File: config.mk
export PLATFORM = asap7
export DESIGN_NAME = sys_bridge_n
export DESIGN_NICKNAME = d
export VERILOG_FILES = /design/src/rtl/sys_bridge_n.sv
export SDC_FILE = /design/constraint.sdc
export NUM_CORES = 1
export LEC_CHECK = 0
export ABC_AREA = 1
export ABC_CLOCK_PERIOD_IN_PS = 220
export BUFFER_PORTS_ARGS = -buffer_cell BUFx3_ASAP7_75t_R
export CORE_ASPECT_RATIO = 0.5
export CORE_MARGIN = 1.2
export CORE_UTILIZATION = 44
export CORNER = BC
export DETAILED_ROUTE_END_ITERATION = 10
export GPL_TIMING_DRIVEN = 0
export PLACE_DENSITY = 0.74
export SETUP_SLACK_MARGIN = 50.0
export SLEW_MARGIN = 20
export SYNTH_ARGS = -nofsm -noshare
export SYNTH_HDL_FRONTEND = slang
export SYNTH_SLANG_ARGS = --single-unit
File: constraint.sdc
# times in ps, capacitances in fF
create_clock -name clk -period 220 [get_ports clk]
set_input_delay 11 -clock clk [delete_from_list [all_inputs] [get_ports clk]]
set_output_delay 11 -clock clk [all_outputs]
set_load 1 [all_outputs]
File: src/rtl/sys_bridge_n.sv
// System bridge between the CPU data-memory port and up to six memory-mapped peripherals.
// Decodes per-device windows plus a CTRL window and maps device interrupts onto HW[7:2].
module sys_bridge_n #(
  parameter int unsigned N_DEV    = 2,
  parameter logic [31:0] BASE     = 32'h0000_7F00,
  parameter logic [31:0] STRIDE   = 32'h10,
  parameter logic [5:0]  IRQ_EDGE = 6'b000000
) (
  input  logic                  clk,
  input  logic                  reset,
  input  logic [31:0]           cpu_addr,
  input  logic [31:0]           cpu_wdata,
  input  logic                  cpu_we,
  input  logic                  cpu_re,
  output logic [31:0]           cpu_rdata,
  output logic                  cpu_ready,
  output logic                  cpu_err,
  output logic [31:0]           dev_addr,
  output logic [31:0]           dev_wdata,
  output logic [N_DEV-1:0]      dev_we,
  input  logic [32*N_DEV-1:0]   dev_rdata,
  input  logic [N_DEV-1:0]      dev_irq,
  output logic [5:0]            HW
);

  localparam int unsigned    SH   = $clog2(STRIDE);
  localparam logic [31:0]    SPAN = 32'(N_DEV * STRIDE);
  localparam int unsigned    IW   = 3;

  typedef enum logic [1:0] {S_IDLE, S_ACCESS, S_RESP} state_e;
  typedef enum logic [1:0] {K_NONE, K_DEV, K_CTRL} kind_e;

  state_e            state_q, state_d;
  kind_e             kind_q, kind_d, dec_kind;
  logic [IW-1:0]     idx_q, idx_d, dec_idx;
  logic              wr_q, wr_d;
  logic [31:0]       addr_q, addr_d;
  logic [31:0]       wdata_q, wdata_d;
  logic [31:0]       rdata_q, rdata_d;
  logic              ready_q, ready_d;
  logic              err_q, err_d;
  logic [N_DEV-1:0]  dev_we_q, dev_we_d;
  logic [N_DEV-1:0]  mask_q, mask_d;
  logic [N_DEV-1:0]  clr_c;
  logic [N_DEV-1:0]  s1_q, s2_q, s3_q;
  logic [N_DEV-1:0]  pend_q, pend_d;
  logic [N_DEV-1:0]  hw_q;
  logic [31:0]       addr_w, off, coff;
  logic [31:0]       dev_rd_sel;

  // Address decode; offsets wrap for addresses below BASE, so they fall through as unmapped.
  assign addr_w = {cpu_addr[31:2], 2'b00};
  assign off    = addr_w - BASE;
  assign coff   = off - SPAN;

  always_comb begin
    dec_kind = K_NONE;
    dec_idx  = '0;
    if (off < SPAN) begin
      dec_kind = K_DEV;
      dec_idx  = IW'(off >> SH);
    end else if (coff < 32'd8) begin
      dec_kind = K_CTRL;
      dec_idx  = {2'b00, coff[2]};
    end
  end

  // Read-data slice of the latched target device.
  always_comb begin
    dev_rd_sel = '0;
    for (int unsigned k = 0; k < N_DEV; k++) begin
      if (idx_q == IW'(k)) dev_rd_sel = dev_rdata[32*k +: 32];
    end
  end

  always_ff @(posedge clk or negedge reset) begin
    if (!reset) begin
      state_q  <= S_IDLE;
      kind_q   <= K_NONE;
      idx_q    <= '0;
      wr_q     <= 1'b0;
      addr_q   <= '0;
      wdata_q  <= '0;
      rdata_q  <= '0;
      ready_q  <= 1'b0;
      err_q    <= 1'b0;
      dev_we_q <= '0;
      mask_q   <= '1;
    end else begin
      state_q  <= state_d;
      kind_q   <= kind_d;
      idx_q    <= idx_d;
      wr_q     <= wr_d;
      addr_q   <= addr_d;
      wdata_q  <= wdata_d;
      rdata_q  <= rdata_d;
      ready_q  <= ready_d;
      err_q    <= err_d;
      dev_we_q <= dev_we_d;
      mask_q   <= mask_d;
    end
  end

  // Access FSM: IDLE latches the request, ACCESS performs it, RESP presents the response.
  always_comb begin
    state_d  = state_q;
    kind_d   = kind_q;
    idx_d    = idx_q;
    wr_d     = wr_q;
    addr_d   = addr_q;
    wdata_d  = wdata_q;
    rdata_d  = '0;
    ready_d  = 1'b0;
    err_d    = 1'b0;
    dev_we_d = '0;
    mask_d   = mask_q;
    clr_c    = '0;
    case (state_q)
      S_IDLE: begin
        if (cpu_we || cpu_re) begin
          state_d = S_ACCESS;
          kind_d  = dec_kind;
          idx_d   = dec_idx;
          wr_d    = cpu_we;
          addr_d  = cpu_addr;
          wdata_d = cpu_wdata;
          if (cpu_we && dec_kind == K_DEV) begin
            for (int unsigned k = 0; k < N_DEV; k++) begin
              if (dec_idx == IW'(k)) dev_we_d[k] = 1'b1;
            end
          end
        end
      end
      S_ACCESS: begin
        state_d = S_RESP;
        ready_d = 1'b1;
        case (kind_q)
          K_DEV: begin
            if (!wr_q) rdata_d = dev_rd_sel;
          end
          K_CTRL: begin
            if (wr_q) begin
              if (idx_q[0]) mask_d = wdata_q[N_DEV-1:0];
              else          clr_c  = wdata_q[N_DEV-1:0];
            end else begin
              rdata_d = idx_q[0] ? 32'(mask_q) : 32'(pend_q);
            end
          end
          default: err_d = 1'b1;
        endcase
      end
      S_RESP: state_d = S_IDLE;
      default: state_d = S_IDLE;
    endcase
  end

  // Pending update: level follows the synchroniser; edge latches until cleared, set beats clear.
  always_comb begin
    pend_d = '0;
    for (int unsigned k = 0; k < N_DEV; k++) begin
      if (IRQ_EDGE[k]) pend_d[k] = (s2_q[k] & ~s3_q[k]) | (pend_q[k] & ~clr_c[k]);
      else             pend_d[k] = s2_q[k];
    end
  end

  always_ff @(posedge clk or negedge reset) begin
    if (!reset) begin
      s1_q   <= '0;
      s2_q   <= '0;
      s3_q   <= '0;
      pend_q <= '0;
      hw_q   <= '0;
    end else begin
      s1_q   <= dev_irq;
      s2_q   <= s1_q;
      s3_q   <= s2_q;
      pend_q <= pend_d;
      hw_q   <= pend_q & mask_q;
    end
  end

  assign cpu_rdata = rdata_q;
  assign cpu_ready = ready_q;
  assign cpu_err   = err_q;
  assign dev_addr  = addr_q;
  assign dev_wdata = wdata_q;
  assign dev_we    = dev_we_q;
  assign HW        = 6'(hw_q);

endmodule

==> results.toml, run 1 <==
[sta]
rsz0062_at_grt = "yes"
min_period_over_period_pct = 77.67
finClkSkew_ps = 2.923
drv_slew = 0
finalSetupViolations = 0
period_minus_slack_ps = 170.9
max_freq_ghz = 5.852
tightest_slew_ps = 127.7
worst_slack_ps = 49.12
slew_headroom_pct = 60.10
hold_viol_final = 0
holdWs_ps = 2.280

[cells_and_area]
drive_gt1_share_pct = 56.08
final_nets = 1626
fin_util_pct = 78.21
fill_cells = 863
layout_commonest_cell = "BUFx2"
diodes = 0
mostFrequentLayoutCells = "BUFx2, BUFx3, INVx1, DFFASRHQNx1, TIEHIx1"
syn2layout_area_growth_pct = 73.55
final_area_um2 = 158.6

[die]
initial_core_util_pct = 45.06
die_h_um = 12.59
top_level_ports = 240
die_w_um = 22.78
core-area_um2 = 202.8
rows = 37
dieArea_um2 = 286.8

[placement]
pre_cts_slack_ps = -21.30
place.gp.congestion = 0.5461
dp.final_hpwl_mm = 1.737
place_area_um2 = 119.9
port_buffers = 232

[drt]
routedWlPerCell_um = 1.887
drc = 0
dr.first_iter.drc_count = 167
drt-total-wl_mm = 2.980
viasPerCell = 5.928
drt_pre_antenna_iters = 4
route.m4.wl_um = 308
wl_m3_mm = 1.582
m2Wirelength_um = 867
antenna_left = 0
vias = 9361

[grt]
grt_max_degree = 44
grt_first_pass_wirelength_mm = 3.887
grt_pass1_vias = 8088
globalRouteTotalUtil_pct = 10.52
grt_overflow = 0

[setup_path]
crit_arrival_ps = 217
r2r_end = "dev_wdata[29]$_DFFE_PN0P_"
path_buf_inv = 1
startpoint_type = "flip-flop"
worst-path-max-fanout = 10
end_kind = "flip-flop"
r2r_slack_ps = 49
r2r-start = "state_q[1]$_DFFE_PN0P_"
worstPathCellList = "NAND2x1 > NOR2x2 > BUFx2 > NOR2x1 > AO21x1"
reg2regPathDepth = 5
critical_path.top_delay_family = "simple AND/OR/NAND/NOR gates"
worst_path_max_delay_cell = "DFFASRHQNx1"
critPathMaxStageDelay_ps = 52
crit_type = "flip-flop to flip-flop"
worstPathRequired_ps = 266

[clocking]
cts_made_buffers = 17
clk_latency_ps = 61
cts-root-buf = "BUFx4"
cts_tree = "built"
clk_pin_slew_ps = 11
clockBufferDepth = 2
cts_max_level = 4
cts_sinks = 116

[logic_synthesis]
postSynthAreaPerCell_um2 = 0.1330
synth_area_um2 = 91.40
synth_seq_cells = 116
synth-seq-area-share_pct = 48.11
syn_inst = 687
yosys_warnings = 1
ys_types = 33

[pwr]
cellPowerDensity_nw_per_um2 = 26010
peakVddDrop_mv = 9.721
leakage_nw = 85.31
power_mw = 4.127

[worst_hold_path]
whs_endpoint = "dev_addr[17]$_DFFE_PN0P_"
hold_start = "cpu_addr[17]"
worst_hold_path_type = "input port to flip-flop"
holdPathStages = 5

[run_status]
status = "complete, no violations"

[job]
maxCapViolations = 0
[metal layers]
metal / vias up / track usage, %
M5: 2 / 4.852
M7: - / 0
M6: 0 / 0
M3: 725 / 22.57
M2: 4852 / 20.56
M1: 3549 / -
M4: 233 / 3.383
[state kept, by name, summed over array words and instances, names as in the netlist, 2 cells and up]
signal and count:
kind_q 2, dev_wdata 32, state_q 2, pend_q 2
cpu_rdata 32, mask_q 2, dev_we 2, pend_d 2
s1_q 2, hw_q 2, dev_addr 32
[synth_stat cells, drive strengths merged]
cell type	n	area [um^2]
XNOR2	2	0.3208
AND2	66	5.774
OAI21	9	1.050
NAND3	11	1.895
NAND2	33	3.178
TIEHI	1	0.04374
AO21	103	9.010
NOR2	114	10.32
NOR3	7	1.254
INV	148	6.546
AOI22	1	0.1458
OR3	1	0.08748
TIELO	1	0.04374
AO32	2	0.2333
OR5	1	0.1166
BUF	31	2.347
AND3	6	0.5249
AOI211	2	0.3499
DFFASRHQN	116	43.97
AOI21	11	1.283
XOR2	13	2.100
OR2	1	0.08748
OA21	3	0.3062
OR4	4	0.4082
[per-stage QoR]
stage	TNS (ps)	cells
after floorplan	0	805
after global routing	0	1579
final	0	1579
after global placement	-72.08	1111
after CTS	0	1389
after detailed placement	-83.36	1113
[cell type report]
class                   count  area, um^2  area share, %
repair buffers            668       53.80          33.92
flip-flops and latches    116       43.97          27.72
multi-input cells         390       39.07          24.63
inverters                 148       6.648          4.191
tie cells                 120       5.249          3.309
clock buffers              19       3.776          2.381
plain buffers              31       2.566          1.618
well taps                  74       2.158          1.360
clock inverters            13       1.385         0.8732
[logic make-up after synthesis]
group	count (synthesis)	share of synthesized area (%)
XOR/XNOR	15	2.648
buffers and inverters	179	9.730
other	2	0.09571
AO/OA/AOI/OAI	131	13.54
flip-flops	116	48.11
AND/OR/NAND/NOR	244	25.87
[worst min-delay path: cells and delay by family]
family,cells,cell delay [ps]
AO/OA/AOI/OAI,1,14
buffers and inverters,4,50
[power breakdown]
| part | internal, mW | switching, mW |
|---|---|---|
| clock | 0.518 | 0.391 |
| combinational | 1.07 | 0.901 |
| sequential | 1.04 | 0.208 |
| total | 2.63 | 1.50 |
[timing repair]
action,CTS,global route
hold buffers,233,185
pin swaps,26,18
gates resized for setup,25,14
endpoints found under the hold margin,150,87
gates cloned,1,0
setup buffers,10,5
setup endpoints to repair,93,64
[worst max path at each step]
stage                           start                        end  slack, ps  cells past startpoint
2_1_floorplan            cpu_addr[11]       idx_q[0]$_DFFE_PN0P_         13                     11
3_3_place_gp             cpu_addr[10]       idx_q[0]$_DFFE_PN0P_        -20                     15
3_5_place_dp             cpu_addr[10]       idx_q[0]$_DFFE_PN0P_        -21                     15
4_1_cts        state_q[0]$_DFFE_PN0P_    cpu_rdata[30]$_DFF_PN0_         49                      5
5_1_grt        state_q[1]$_DFFE_PN0P_  dev_wdata[25]$_DFFE_PN0P_         45                      5
6_report       state_q[1]$_DFFE_PN0P_  dev_wdata[29]$_DFFE_PN0P_         49                      5
Power figures use the tool's default switching activity.
==> inputs of run 2 (changes only) <==
--- a/config.mk
+++ b/config.mk
@@ -6,7 +6,7 @@
 export NUM_CORES = 1
 export LEC_CHECK = 0
 export ABC_AREA = 1
-export ABC_CLOCK_PERIOD_IN_PS = 220
+export ABC_CLOCK_PERIOD_IN_PS = 160
 export BUFFER_PORTS_ARGS = -buffer_cell BUFx3_ASAP7_75t_R
 export CORE_ASPECT_RATIO = 0.5
 export CORE_MARGIN = 1.2
@@ -14,7 +14,7 @@
 export CORNER = BC
 export DETAILED_ROUTE_END_ITERATION = 10
 export GPL_TIMING_DRIVEN = 0
-export PLACE_DENSITY = 0.74
+export PLACE_DENSITY = 0.72
 export SETUP_SLACK_MARGIN = 50.0
 export SLEW_MARGIN = 20
 export SYNTH_ARGS = -nofsm -noshare
==> constraint.sdc (replaced) <==
# times in ps, capacitances in fF
create_clock -name clk -period 160 [get_ports clk]
set_input_delay 8 -clock clk [delete_from_list [all_inputs] [get_ports clk]]
set_output_delay 8 -clock clk [all_outputs]
set_load 1 [all_outputs]
==> results.toml, run 2 (synthesis gave the netlist of run 1 again) <==
[setup_path]
reg2regPathDepth = 7
crit_type = "flip-flop to flip-flop"
worst-path-max-fanout = 5
cp-startpoint = "state_q[1]$_DFFE_PN0P_"
crit_arrival_ps = 219
startpoint_type = "flip-flop"
cp-endpoint = "dev_addr[0]$_DFFE_PN0P_"
r2r-start = "state_q[1]$_DFFE_PN0P_"
worstPathRequired_ps = 207
r2r_end = "dev_addr[0]$_DFFE_PN0P_"
end_kind = "flip-flop"
r2r_slack_ps = -12

[clocking]
clockBufferDepth = 2
cts_tree = "built"
cts-root-buf = "BUFx4"
cts_sinks = 116
cts_max_level = 4
clk_pin_slew_ps = 14
clk_latency_ps = 62
cts_made_buffers = 17

[sta]
finClkSkew_ps = 3.053
min_period_over_period_pct = 107.7
fin_setup_tns_ps = -616.9
drv_slew = 0
period_minus_slack_ps = 172.3
max_freq_ghz = 5.803
slew_headroom_pct = 59.18
worst_slack_ps = -12.31
tightest_slew_ps = 130.6
hold_viol_final = 0
finalSetupViolations = 103
rsz0062_at_grt = "yes"

[grt]
grt_overflow = 0
grt_pass1_vias = 8768
globalRouteTotalUtil_pct = 12.08
grt_first_pass_wirelength_mm = 4.422
grt_max_degree = 46

[worst_hold_path]
worst_hold_path_type = "input port to asynchronous set/reset pin"

[cells_and_area]
multi_input_area_um2 = 42.70
syn2layout_area_growth_pct = 92.90
fill_cells = 712
mostFrequentLayoutCells = "BUFx2, BUFx3, INVx1, DFFASRHQNx1, TIEHIx1"
drive_gt1_share_pct = 61.12
ff_latch_area_um2 = 43.97
final_nets = 1744
instances_no_fill = 1697
diodes = 0
final_area_um2 = 176.3
layout_commonest_cell = "BUFx2"
fin_util_pct = 86.93

[drt]
drc = 0
drt-total-wl_mm = 3.651
vias = 10350
viasPerCell = 6.098
antenna_left = 0
routedWlPerCell_um = 2.151
dr.first_iter.drc_count = 109
drt_pre_antenna_iters = 4

[placement]
place.gp.congestion = 0.5329
dp.final_hpwl_mm = 1.754
pre_cts_slack_ps = -75.94
dp_cells = 1113
place_area_um2 = 123.7
port_buffers = 232

[die]
top_level_ports = 240
die_h_um = 12.59
die_w_um = 22.78
dieArea_um2 = 286.8
rows = 37
initial_core_util_pct = 45.06
core-area_um2 = 202.8

[pwr]
peakVddDrop_mv = 17.66
p_int_mw = 4.495
sw_frac_of_total_pct = 35.28
p_seq_share_pct = 24.2
leakage_nw = 102.6
combPwrFrac_pct = 56.4
clkPwrFrac_pct = 19.4
power.switching_mw = 2.450
cellPowerDensity_nw_per_um2 = 39390

[run_status]
status = "finished, violations left"
violations = "setup timing"

[job]
maxCapViolations = 0
## run 2: cell count changes in the layout (fill, tap and decap cells not counted), sizes merged
cell	before	now
BUF	718	839
CKINVDC	1	0
INV	160	157
NOR2	114	115
## run 2: critical path, cell delays in order, from the launching register on
cell         delay [ps]
DFFASRHQNx1          48
NAND2x1              17
BUFx3                17
NOR2x2               14
BUFx6f               21
BUFx12f              16
NOR2x2                7
AO21x1               14
## run 2: power by group through the flow
stage / combinational [mW] / clock [mW] / sequential [mW]
global placement: 2.41 / 0 / 1.73
finish: 3.92 / 1.35 / 1.68
global route: 4.02 / 1.38 / 1.69
detailed placement: 2.43 / 0 / 1.73
CTS: 3.41 / 1.33 / 1.66
floorplan: 1.63 / 0 / 1.70
## run 2: repair_timing
item                                    in CTS  in global routing
pin swaps                                   50                 31
gates resized for setup                     84                 19
endpoints found under the hold margin      150                 88
cloned                                      11                  2
hold buffers                               247                181
endpoints found under the setup margin     208                208
setup buffers                               74                 37
## run 2: worst min path at each step
| stage | from | end | slack [ps] | depth (start not counted) |
|---|---|---|---|---|
| finish | reset | dev_wdata[17]$_DFFE_PN0P_ | 1 | 6 |
| global placement | dev_irq[1] | s1_q[1]$_DFF_PN0_ | 8 | 1 |
| detailed placement | dev_irq[1] | s1_q[1]$_DFF_PN0_ | 8 | 1 |
| global route | reset | dev_wdata[17]$_DFFE_PN0P_ | 1 | 6 |
| floorplan | reset | mask_q[0]$_DFFE_PN1P_ | -18 | 0 |
| CTS | cpu_wdata[17] | dev_wdata[17]$_DFFE_PN0P_ | -21 | 4 |
## run 2: final cells by class
cell class / count / share of cell area (%)
flip-flops and latches: 116 / 24.94
multi-input cells: 391 / 24.22
tie cells: 120 / 2.977
clock buffers: 23 / 2.547
repair buffers: 785 / 36.93
inverters: 148 / 3.820
well taps: 74 / 1.224
clock inverters: 9 / 0.4548
plain buffers: 31 / 2.886
## run 2: routing by layer
metal | global-route usage [%] | wire (um) | part of all wire, % | vias up
M7 | 0 | 0 | 0 | -
M6 | 0 | 0 | 0 | 0
M5 | 5.357 | 261 | 7.1 | 0
M4 | 3.397 | 405 | 11 | 259
M3 | 26.33 | 1947 | 53 | 953
M2 | 23.76 | 1037 | 28 | 5350
M1 | - | - | - | 3786
## run 2: metrics by stage
stage,hold WS [ps],total power [mW]
floorplan,-17.79,3.324
global placement,8.311,4.134
detailed placement,8.301,4.156
CTS,-20.95,6.406
global route,1.307,7.101
finish,1.095,6.946
==> inputs of run 3 (changes only) <==
--- a/config.mk
+++ b/config.mk
@@ -5,7 +5,6 @@
 export SDC_FILE = /design/constraint.sdc
 export NUM_CORES = 1
 export LEC_CHECK = 0
-export ABC_AREA = 1
 export ABC_CLOCK_PERIOD_IN_PS = 160
 export BUFFER_PORTS_ARGS = -buffer_cell BUFx3_ASAP7_75t_R
 export CORE_ASPECT_RATIO = 0.5
@@ -14,7 +13,7 @@
 export CORNER = BC
 export DETAILED_ROUTE_END_ITERATION = 10
 export GPL_TIMING_DRIVEN = 0
-export PLACE_DENSITY = 0.72
+export PLACE_DENSITY = 0.73
 export SETUP_SLACK_MARGIN = 50.0
 export SLEW_MARGIN = 20
 export SYNTH_ARGS = -nofsm -noshare
==> results.toml, run 3 <==
[run_status]
status = "finished, violations left"
violations = "setup timing"

[setup_path]
r2r_end = "dev_wdata[11]$_DFFE_PN0P_"
worstPathCellList = "BUFx12f > BUFx3 > OR4x1 > OAI21x1 > AND5x1 > AND4x2 > AND5x1 > AO21x2 > NAND3x2 > BUFx3 > AOI22x1"
startpoint_type = "input port"
critical_path.top_delay_family = "simple AND/OR/NAND/NOR gates"
r2r-start = "state_q[1]$_DFFE_PN0P_"
critPathMaxStageDelay_ps = 33
crit_type = "input port to flip-flop"
worst-path-max-fanout = 4
worst_path_max_delay_cell = "AND4x2"
end_kind = "flip-flop"
r2r_slack_ps = -17
reg2regPathDepth = 6
worstPathRequired_ps = 202
path_buf_inv = 3
crit_arrival_ps = 226

[grt]
grt_overflow = 0
grt_pass1_vias = 7760
use_m2_pct = 22.71
grt-busiest-layer = "M3"
use_m4_pct = 3.614
grt_first_pass_wirelength_mm = 3.861
grt_max_degree = 43
globalRouteTotalUtil_pct = 11.51
use_m3_pct = 24.73

[logic_synthesis]
synth_area_um2 = 81.66
synth-seq-area-share_pct = 53.85
syn_inst = 589
netlist_top_cells_area = "DFFASRHQNx1, AND2x2, AO21x1, INVx1, BUFx2"
ys_types = 32
async_reset_ff_share_pct = 100.0
yosysTopAreaCellShare_pct = 53.85
synth_commonest_cells = "AND2x2, INVx1, DFFASRHQNx1"
postSynthAreaPerCell_um2 = 0.1386
ys.flop_type = "DFFASRHQNx1"
synth_seq_cells = 116
yosysTopAreaCell = "DFFASRHQNx1"
yosysMostFrequentCell = "AND2x2"
yosys_warnings = 1

[clocking]
clockBufferDepth = 2
cts_max_level = 4
cts_made_buffers = 17
cts_tree = "built"
cts_sinks = 116
clk_pin_slew_ps = 10
cts-root-buf = "BUFx4"
clk_latency_ps = 61

[sta]
rsz0062_at_grt = "yes"
period_minus_slack_ps = 184.1
holdWs_ps = 2.533
min_period_over_period_pct = 115.1
finalSetupViolations = 101
tightest_slew_ps = 138.5
max_freq_ghz = 5.432
finClkSkew_ps = 3.778
worst_slack_ps = -24.11
drv_slew = 0
slew_headroom_pct = 56.73
hold_viol_final = 0

[cells_and_area]
layout_commonest_cell = "BUFx2"
syn2layout_area_growth_pct = 95.05
diodes = 0
fill_cells = 661
drive_gt1_share_pct = 64.18
final_nets = 1546
fin_util_pct = 87.68
mostFrequentLayoutCells = "BUFx2, BUFx3, INVx1, DFFASRHQNx1, TIEHIx1"

[die]
initial_core_util_pct = 44.95
die_h_um = 12.03
core-area_um2 = 181.7
top_level_ports = 240
rows = 35
die_w_um = 21.67
dieArea_um2 = 260.7

[placement]
pre_cts_slack_ps = -84.06
dp.final_hpwl_mm = 1.549
place.gp.congestion = 0.5517
port_buffers = 235

[worst_hold_path]
holdPathStages = 6
hold_start = "cpu_re"
whs_endpoint = "wr_q$_DFFE_PN0P_"
worst_hold_path_type = "input port to flip-flop"

[pwr]
peakVddDrop_mv = 17.13
leakage_nw = 96.76
cellPowerDensity_nw_per_um2 = 42660

[drt]
vias = 9043
routedWlPerCell_um = 2.017
dr.first_iter.drc_count = 158
drt_pre_antenna_iters = 4
viasPerCell = 6.065
antenna_left = 0
drt-total-wl_mm = 3.008
drc = 0

[job]
maxCapViolations = 0
## run 3: cell types whose count changed in the layout (fill, tap and decap cells not counted), moves of 7 or more
| cell | before | now |
|---|---|---|
| NAND2x2 | 11 | 1 |
| BUFx6f | 25 | 17 |
| BUFx2 | 438 | 385 |
| NAND2x1 | 22 | 6 |
| NAND3x1 | 8 | 1 |
| NOR2x2 | 34 | 0 |
| XOR2x2 | 12 | 4 |
| NOR2x1 | 81 | 5 |
| INVx1 | 138 | 120 |
| AND2x4 | 31 | 96 |
| AOI21x1 | 11 | 4 |
| BUFx3 | 330 | 293 |
## run 3: logic make-up after synthesis
group	after synthesis	synth area share, %
AND/OR/NAND/NOR	189	21.44
buffers and inverters	152	9.141
flip-flops	116	53.85
other	2	0.1071
AO/OA/AOI/OAI	123	14.05
XOR/XNOR	7	1.410
## run 3: through the flow
step / area [um^2] / setup TNS [ps] / power (mW) / cells
finish: 159.3 / -1126 / 6.795 / 1491
global route: 159.3 / -1553 / 6.970 / 1491
CTS: 145.2 / -673.2 / 6.364 / 1317
detailed placement: 116.8 / -2030 / 4.449 / 1014
global placement: 116.1 / -1949 / 4.426 / 1012
floorplan: 93.53 / -969.8 / 3.581 / 707
## run 3: what timing repair did
action	4_1_cts	5_1_grt
setup endpoints to repair	207	208
gates resized for setup	59	20
hold buffers	220	152
endpoints found under the hold margin	145	94
pin swaps	14	11
gates cloned	10	1
setup buffers	45	21
## run 3: worst register-to-register path, stage delays in order (launching register included)
cell and delay [ps]:
DFFASRHQNx1 50, AND2x4 22, OAI21x1 8, BUFx3 16, BUFx6f 15, BUFx2 29
AO21x1 23
## run 3: power by group
part	internal (mW)	total (mW)	leakage [nW]	switching, mW
Sequential	1.50	1.66	12.8	0.160
Clock	0.843	1.30	4.67	0.455
Combinational	2.31	3.84	79.3	1.53
Total	4.65	6.79	96.8	2.14
## run 3: area by class of cell
type                       count  area, um^2  area share, %
buffer                        28       4.141          2.600
clock buffer                  26       4.870          3.057
sequential                   116       43.97          27.61
multi-input combinational    319       35.95          22.57
clock inverter                 2      0.1604         0.1007
tap                           70       2.041          1.281
inverter                     124       5.482          3.442
timing repair buffer         686       57.42          36.05
tie                          120       5.249          3.295
## run 3: worst max path at each step
stage                     slack [ps]    startpoint                   end  cells past startpoint
after floorplan                  -59  cpu_addr[20]   dev_we[0]$_DFF_PN0_                      8
after global placement           -83  cpu_addr[19]   dev_we[0]$_DFF_PN0_                      9
after detailed placement         -84  cpu_addr[19]   dev_we[0]$_DFF_PN0_                      9
after CTS                        -24  cpu_addr[20]  idx_q[0]$_DFFE_PN0P_                     10
after global routing             -24  cpu_addr[18]  idx_q[0]$_DFFE_PN0P_                     10
final                            -24  cpu_addr[17]  idx_q[0]$_DFFE_PN0P_                     11
## run 3: layer usage
| layer | wire (um) | vias to the layer above | part of all wire, % |
|---|---|---|---|
| M5 | 210 | 0 | 7.0 |
| M4 | 319 | 223 | 11 |
| M7 | 0 | - | 0 |
| M3 | 1597 | 811 | 53 |
| M2 | 880 | 4669 | 29 |
| M1 | - | 3340 | - |
| M6 | 0 | 0 | 0 |
